**src/rtl/md4_block_if.sv**
```systemverilog
// Handshake and data bundle between the NT-hash sequencer and the MD4 compression engine.
// The sequencer owns the master side; md4_block owns the slave side.
interface md4_block_if;
  logic         irdy;
  logic [31:0]  in_a;
  logic [31:0]  in_b;
  logic [31:0]  in_c;
  logic [31:0]  in_d;
  logic [511:0] data;
  logic         ordy;
  logic [31:0]  out_a;
  logic [31:0]  out_b;
  logic [31:0]  out_c;
  logic [31:0]  out_d;

  modport master (
    output irdy, in_a, in_b, in_c, in_d, data,
    input  ordy, out_a, out_b, out_c, out_d
  );

  modport slave (
    input  irdy, in_a, in_b, in_c, in_d, data,
    output ordy, out_a, out_b, out_c, out_d
  );
endinterface

```
**src/rtl/md4_block.sv**
```systemverilog
// Iterative MD4 compression: one step per clock, 48 steps plus a final feed-forward cycle.
// A rising edge on irdy starts a run; ordy and out_* hold the last result until the next start.
module md4_block (
  input  logic        clk,
  input  logic        rst,
  md4_block_if.slave  bus
);

  localparam logic [1:0] IDLE   = 2'd0;
  localparam logic [1:0] BUSY   = 2'd1;
  localparam logic [1:0] FINISH = 2'd2;

  localparam logic [31:0] K_ROUND2 = 32'h5A827999;
  localparam logic [31:0] K_ROUND3 = 32'h6ED9EBA1;

  logic [1:0]   state_q, state_d;
  logic [5:0]   step_q, step_d;
  logic         irdyPrev_q, irdyPrev_d;
  logic [31:0]  a_q, b_q, c_q, d_q;
  logic [31:0]  a_d, b_d, c_d, d_d;
  logic [31:0]  a0_q, b0_q, c0_q, d0_q;
  logic [31:0]  a0_d, b0_d, c0_d, d0_d;
  logic [511:0] blk_q, blk_d;
  logic [31:0]  outA_q, outB_q, outC_q, outD_q;
  logic [31:0]  outA_d, outB_d, outC_d, outD_d;
  logic         ordy_q, ordy_d;

  logic         start;
  logic [1:0]   round;
  logic [3:0]   idx;
  logic [3:0]   wordSel;
  logic [4:0]   shamt;
  logic [31:0]  fVal;
  logic [31:0]  kConst;
  logic [31:0]  xWord;
  logic [31:0]  sum;
  logic [63:0]  rotWide;
  logic [31:0]  stepT;

  assign start = bus.irdy & ~irdyPrev_q;
  assign xWord = blk_q[{wordSel, 5'd0} +: 32];

  // Round function, message word order and shift amount for the current step.
  // Round 2 visits words column-wise; round 3 visits them in bit-reversed order.
  always_comb begin
    round   = step_q[5:4];
    idx     = step_q[3:0];
    fVal    = '0;
    kConst  = '0;
    wordSel = idx;
    shamt   = 5'd3;
    case (round)
      2'd0: begin
        fVal    = (b_q & c_q) | (~b_q & d_q);
        kConst  = '0;
        wordSel = idx;
        case (idx[1:0])
          2'd0:    shamt = 5'd3;
          2'd1:    shamt = 5'd7;
          2'd2:    shamt = 5'd11;
          default: shamt = 5'd19;
        endcase
      end
      2'd1: begin
        fVal    = (b_q & c_q) | (b_q & d_q) | (c_q & d_q);
        kConst  = K_ROUND2;
        wordSel = {idx[1:0], idx[3:2]};
        case (idx[1:0])
          2'd0:    shamt = 5'd3;
          2'd1:    shamt = 5'd5;
          2'd2:    shamt = 5'd9;
          default: shamt = 5'd13;
        endcase
      end
      default: begin
        fVal    = b_q ^ c_q ^ d_q;
        kConst  = K_ROUND3;
        wordSel = {idx[0], idx[1], idx[2], idx[3]};
        case (idx[1:0])
          2'd0:    shamt = 5'd3;
          2'd1:    shamt = 5'd9;
          2'd2:    shamt = 5'd11;
          default: shamt = 5'd15;
        endcase
      end
    endcase
    sum     = a_q + fVal + xWord + kConst;
    rotWide = {sum, sum} << shamt;
    stepT   = rotWide[63:32];
  end

  // Sequencer: latch inputs on start, run 48 steps, then add the saved state back in.
  always_comb begin
    state_d    = state_q;
    step_d     = step_q;
    irdyPrev_d = bus.irdy;
    a_d = a_q;   b_d = b_q;   c_d = c_q;   d_d = d_q;
    a0_d = a0_q; b0_d = b0_q; c0_d = c0_q; d0_d = d0_q;
    blk_d  = blk_q;
    outA_d = outA_q; outB_d = outB_q; outC_d = outC_q; outD_d = outD_q;
    ordy_d = ordy_q;
    case (state_q)
      IDLE: begin
        if (start) begin
          a0_d = bus.in_a; b0_d = bus.in_b; c0_d = bus.in_c; d0_d = bus.in_d;
          a_d  = bus.in_a; b_d  = bus.in_b; c_d  = bus.in_c; d_d  = bus.in_d;
          blk_d   = bus.data;
          ordy_d  = 1'b0;
          step_d  = '0;
          state_d = BUSY;
        end
      end
      BUSY: begin
        a_d    = d_q;
        b_d    = stepT;
        c_d    = b_q;
        d_d    = c_q;
        step_d = step_q + 6'd1;
        if (step_q == 6'd47) begin
          state_d = FINISH;
        end
      end
      FINISH: begin
        outA_d  = a_q + a0_q;
        outB_d  = b_q + b0_q;
        outC_d  = c_q + c0_q;
        outD_d  = d_q + d0_q;
        ordy_d  = 1'b1;
        state_d = IDLE;
      end
      default: state_d = IDLE;
    endcase
  end

  always_ff @(posedge clk or posedge rst) begin
    if (rst) begin
      state_q    <= IDLE;
      step_q     <= '0;
      irdyPrev_q <= 1'b0;
      a_q  <= '0; b_q  <= '0; c_q  <= '0; d_q  <= '0;
      a0_q <= '0; b0_q <= '0; c0_q <= '0; d0_q <= '0;
      blk_q  <= '0;
      outA_q <= '0; outB_q <= '0; outC_q <= '0; outD_q <= '0;
      ordy_q <= 1'b0;
    end else begin
      state_q    <= state_d;
      step_q     <= step_d;
      irdyPrev_q <= irdyPrev_d;
      a_q  <= a_d;  b_q  <= b_d;  c_q  <= c_d;  d_q  <= d_d;
      a0_q <= a0_d; b0_q <= b0_d; c0_q <= c0_d; d0_q <= d0_d;
      blk_q  <= blk_d;
      outA_q <= outA_d; outB_q <= outB_d; outC_q <= outC_d; outD_q <= outD_d;
      ordy_q <= ordy_d;
    end
  end

  assign bus.ordy  = ordy_q;
  assign bus.out_a = outA_q;
  assign bus.out_b = outB_q;
  assign bus.out_c = outC_q;
  assign bus.out_d = outD_q;

endmodule

```
**src/flat_wrapper.sv**
```systemverilog
// flat-port wrapper written by rule: the top's interface ports become plain ports
module md4_block_flat 
  (clk, rst, bus_irdy, bus_in_a, bus_in_b, bus_in_c, bus_in_d, bus_data, bus_ordy, bus_out_a, bus_out_b, bus_out_c, bus_out_d);
  md4_block_if bus_i ();
  input  logic clk;
  input  logic rst;
  input wire logic [$bits(bus_i.irdy)-1:0] bus_irdy;
  input wire logic [$bits(bus_i.in_a)-1:0] bus_in_a;
  input wire logic [$bits(bus_i.in_b)-1:0] bus_in_b;
  input wire logic [$bits(bus_i.in_c)-1:0] bus_in_c;
  input wire logic [$bits(bus_i.in_d)-1:0] bus_in_d;
  input wire logic [$bits(bus_i.data)-1:0] bus_data;
  output wire logic [$bits(bus_i.ordy)-1:0] bus_ordy;
  output wire logic [$bits(bus_i.out_a)-1:0] bus_out_a;
  output wire logic [$bits(bus_i.out_b)-1:0] bus_out_b;
  output wire logic [$bits(bus_i.out_c)-1:0] bus_out_c;
  output wire logic [$bits(bus_i.out_d)-1:0] bus_out_d;
  assign bus_i.irdy = bus_irdy;
  assign bus_i.in_a = bus_in_a;
  assign bus_i.in_b = bus_in_b;
  assign bus_i.in_c = bus_in_c;
  assign bus_i.in_d = bus_in_d;
  assign bus_i.data = bus_data;
  assign bus_ordy = bus_i.ordy;
  assign bus_out_a = bus_i.out_a;
  assign bus_out_b = bus_i.out_b;
  assign bus_out_c = bus_i.out_c;
  assign bus_out_d = bus_i.out_d;
  md4_block u_core (.clk(clk), .rst(rst), .bus(bus_i));
endmodule
```
**config.mk**
```make
export PLATFORM = ihp-sg13g2
export DESIGN_NAME = md4_block_flat
export DESIGN_NICKNAME = d
export VERILOG_FILES = /design/src/rtl/md4_block_if.sv /design/src/rtl/md4_block.sv /design/src/flat_wrapper.sv
export SDC_FILE = /design/constraint.sdc
export NUM_CORES = 2
export LEC_CHECK = 0
export BUFFER_PORTS_ARGS = -buffer_cell sg13g2_buf_2
export CORE_UTILIZATION = 50
export DETAILED_ROUTE_END_ITERATION = 8
export PLACE_DENSITY = 0.72
export SLEW_MARGIN = 20
export SYNTH_ARGS = -nofsm -noshare
export SYNTH_HDL_FRONTEND = slang
export SYNTH_SLANG_ARGS = --single-unit
export TNS_END_PERCENT = 30
```
**constraint.sdc**
```tcl
create_clock -name clk -period 34.2 [get_ports clk]
set_clock_uncertainty 0.15 [all_clocks]
set_input_delay 5.13 -clock clk [delete_from_list [all_inputs] [get_ports clk]]
set_output_delay 5.13 -clock clk [all_outputs]
set_load 0.01 [all_outputs]
```
== Yosys cells after proc, flatten, opt, wreduce, memory -nomap -nowiden ==
Cells that the tools add are included.
Word-level totals
  register bits after elaboration: 906
  output and inout bits: 129
Cells by class
  $add $sub $neg: 8
  eq/ne operators: 8
  shifts and indexed selects: 2
  multiplexer cells: 22
  bitwise logic cells: 12
  reductions and logical operators: 9
Operators by type and width (number)
  variable part select 512 x 10 -> 32 bit: 1
  one-hot mux 32 bit (2 select lines): 5
  adder 32 bit: 6
  AND 32 bit: 4
  2-to-1 mux 32 bit: 4
  OR 32 bit: 3
  left shift 64 x 5 -> 64 bit: 1
  bitwise XOR 32 bit: 2
  one-hot mux 31 bit (2 select lines): 1
  adder 32 x 31 -> 32 bit: 1
  NOT 32 bit: 1
  one-hot mux 4 bit (3 select lines): 2
  one-hot mux 5 bit (3 select lines): 1
  one-hot mux 6 bit (2 select lines): 1
  one-hot mux 5 bit (2 select lines): 1
  one-hot mux 4 bit (2 select lines): 1
  AND reduction 2 bit: 4
  adder 6 x 1 -> 6 bit (second input constant): 1
  == test 2 x 1 -> 1 bit (second input constant): 3
  == test 6 bit (second input constant): 1
  zero test 2 bit: 3
  2-to-1 mux 6 bit: 1
  == test 2 bit (second input constant): 2
  2-to-1 mux 2 bit: 2
  other kinds (7): 9

== Longest topological paths before layout ==
  depth in word-level cells: 9
  gate-level depth with buffers: 32
  gate-level depth less buffers: 21

== Worst setup path after synthesis ==
Ideal clock, no wire load.
  path type: input-to-reg
  from: in bus_irdy
  to: reg u_core.d0_q[22]
  arrival: 6.205 ns
  data required time: 33.928 ns
  setup slack: 27.723 ns
  stages: 9
  cell sequence: nand2b_1 -> a21o_1 -> buf_1 -> nor2_1 -> buf_1 -> buf_1 -> buf_1 -> buf_1 -> mux2_1
On the way
  longest elaborated chain between the ends: 2
RTL lines
  start, declared: RTL line flat_wrapper.sv:7  | input wire logic [$bits(bus_i.irdy)-1:0] bus_irdy;
  AND 1 bit: RTL line md4_block.sv:40  | assign start = bus.irdy & ~irdyPrev_q;
  AND reduction 2 bit (no source line)
  end signal, assigned: RTL line md4_block.sv:141  | a0_q <= '0; b0_q <= '0; c0_q <= '0; d0_q <= '0;
  end signal, assigned: RTL line md4_block.sv:150  | a0_q <= a0_d; b0_q <= b0_d; c0_q <= c0_d; d0_q <= d0_d;
  end, declared: RTL line md4_block.sv:21  | logic [31:0] a0_q, b0_q, c0_q, d0_q;
No other way between the ends.
A chain may end at the register's enable or synchronous reset.

== Worst setup path after layout ==
  from: in bus_irdy
  to: reg u_core.blk_q[390]
On the way
  longest elaborated chain between the ends: 2
RTL lines
  AND 1 bit: RTL line md4_block.sv:40
  AND reduction 2 bit (no source line)
  end signal, assigned: RTL line md4_block.sv:151  | blk_q <= blk_d;
  end, declared: RTL line md4_block.sv:23  | logic [511:0] blk_q, blk_d;
No other way between the ends.

==> results_dict.tcl <==
set metrics [dict create \
    min_period_ns 8.12 \
    cap_violations 0 \
    ys_top_cells_by_area "dfrbpq_1 45%, mux2_1 13%, o21ai_1 5.9%" \
    die_h_um 482 \
    arrival_ns 8.25 \
    slew_headroom_pct 65.8 \
    synth-simple-area-share_pct 12.5 \
    ioPinCount 772 \
    violations "fanout limit" \
    synth_cell_type_count 41 \
    synth.avg_cell_area_um2 17.3 \
    cts_resized 0 \
    clock_sinks 906 \
    slowest_stage "buf_1" \
    grt-ovfl-total 0 \
    clock_path_buffers 4 \
    largest_register "u_core.blk_q" \
    port_buffers 771 \
    critical_path_buf_inv_count 12 \
    grt_antenna_before_repair 1 \
    yosysMostFrequentCell "dfrbpq_1" \
    drv_fanout 1 \
    start_util_pct 50.6 \
    wirelength_um 247000 \
    drc 0 \
    cts_max_level 5 \
    grtUsageTotal_pct 13.3 \
    die_area_um2 232000 \
    clock_latency_ns 0.41 \
    post-cts-setup-buffers 0 \
    ant_nets 0 \
    first_pass_iters 5 \
    rsz0062_at_grt "false" \
    crit_chain "buf_2 -> nand2b_1 -> a21o_1 -> nor2_1 -> buf_1 -> buf_1 -> buf_1 -> buf_1 -> buf_1 -> buf_1 -> buf_1 -> buf_1 -> buf_1 -> buf_1 -> buf_1 -> nand2_1 -> o21ai_1" \
    seq_area_frac_synth_pct 44.5 \
    grt_pass1_wl_um 355000 \
    largest_reg_flops 512 \
    synthMuxAreaShare_pct 17.8 \
    setup_viol_count_final 0 \
    placementRows 117 \
    tightest_slew_ns 0.858 \
    synth_top_area_share_pct 44.5 \
    cts_tree "built" \
    layout_setup_ws_ns 26.08 \
    min_period_over_period_pct 23.7 \
    cts.reportedPaths.clkPinSlew_ns 0.02 \
    drive_above_1_share_pct 14.6 \
    synth_compound_area_share_pct 11.6 \
    wl_per_cell_um 37.2 \
    core_um2 197000 \
    viasPerCell 6.76 \
    synth-seq-cells 906 \
    nets 7262 \
    fin_cells 6632 \
    fin_area_um2 113000 \
    crit_type "in -> reg" \
    startpoint_type "input port" \
    grt_start_max_net_pins 17 \
    synth_comb_area_leader "multiplexers" \
    crit_fanout 8 \
    netlist_area_um2 99700 \
    dp_slack_ns 25.70 \
    yosys.area.top_type "dfrbpq_1" \
    slew_viol_final 0 \
    ys_warn_count 1 \
    finalSetupTns_ns 0 \
    ff2ff_setup_slack_ns 27.37 \
    worstPathRequired_ns 34.32 \
    finalHoldViolations 0 \
    outcome "complete, but fails checks" \
    dpl.hpwl_um 201000 \
    synth_cells 5769 \
    hold_buffers 0 \
    num_vias 44800 \
    globalplace.congestion 0.636 \
    place_area_um2 105000 \
    worstSetupEndpointType "flop" \
    drt_iter0_markers 3282 \
    numCtsBuffers 163 \
    fmax_mhz 123 \
    crit_top_cell "buf_1" \
    area_growth_pct 13.7 \
    crit_family "buffers and inverters" \
    n_antenna_cell 0 \
    grt_pass1_vias 45200 \
    hp-class "reg -> reg" \
    ys.flop_type "dfrbpq_1" \
    cts_root_buffer "buf_16" \
    slowest_delay_ns 0.33 \
    yosys-top-cells-count "906 x dfrbpq_1, 691 x mux2_1, 653 x o21ai_1, 597 x nand2_1, 573 x buf_1" \
    place_inst 6454 \
    die_w_um 482 \
    taps 0 \
    syn-num-nets 6412 \
    synth_xor_area_share_pct 6.51 \
]
## kinds of logic after synthesis
kind of cell / after synthesis
XOR/XNOR: 447
flip-flops: 906
AO/OA/AOI/OAI: 1182
buffers and inverters: 918
AND/OR/NAND/NOR: 1488
multiplexers: 828
## final cells by class
class,instances,area (um2)
fillers,10000,83900
multi-input cells,3945,48200
flip-flops and latches,906,44400
clock buffers,178,8070
inverters,221,1210
repair buffers,1382,11400
## per-layer routing
metal   vias up  track usage [%]  wire length, um
Metal3     1532             23.3           119000
Metal4       37            0.475            11800
Metal5        -                0              251
Metal2    21000             29.9           115000
Metal1    22200                -                -
## stage by stage
step / hold WS, ns / util [%]
floorplan: 0.128 / -
global placement: 0.123 / 53.4
detailed placement: 0.125 / 53.4
CTS: 0.131 / 57.5
global route: 0.142 / 57.5
finish: 0.129 / 57.5
## layout by cell type (no fill, tap or decap), types with 77 or more instances in the layout
cell type | Yosys | routed
nand3_1 | 90 | 90
buf_2 | 69 | 771
a21oi_1 | 295 | 295
nor2_1 | 267 | 267
mux4_1 | 136 | 136
dfrbpq_1 | 906 | 906
buf_1 | 573 | 611
mux2_1 | 691 | 691
a22oi_1 | 82 | 82
buf_16 | 4 | 178
and2_1 | 116 | 116
xor2_1 | 115 | 115
nor3_1 | 77 | 77
xnor2_1 | 332 | 332
a21o_1 | 79 | 79
nand2_1 | 597 | 597
inv_1 | 219 | 219
o21ai_1 | 653 | 653
## final timing paths
check | startpoint | end | depth (start not counted)
max | bus_irdy | u_core.blk_q[390]$_DFFE_PP0P_ | 17
min | u_core.bus.out_c[24]$_DFFE_PP0P_ | u_core.bus.out_c[24]$_DFFE_PP0P_ | 2
max reg2reg | u_core.step_q[4]$_DFFE_PP0P_ | u_core.b_q[0]$_DFFE_PP0P_ | 24
min reg2reg | u_core.bus.out_c[24]$_DFFE_PP0P_ | u_core.bus.out_c[24]$_DFFE_PP0P_ | 2
max in group asynchronous | rst | u_core.a0_q[10]$_DFFE_PP0P_ | 12
min in group asynchronous | rst | u_core.blk_q[59]$_DFFE_PP0P_ | 2
## worst register-to-register path, delay by kind of cell (launching register included)
family                 cells  stage delay [ns]
AND/OR/NAND/NOR            8             1.45
multiplexers               3             0.78
XOR/XNOR                   2             0.55
AO/OA/AOI/OAI              8             2.35
buffers and inverters      3             1.12
flip-flops                 1             0.28
Power is not shown: default switching activity piles up to over one toggle a cycle in this logic, so the estimate is an artifact.
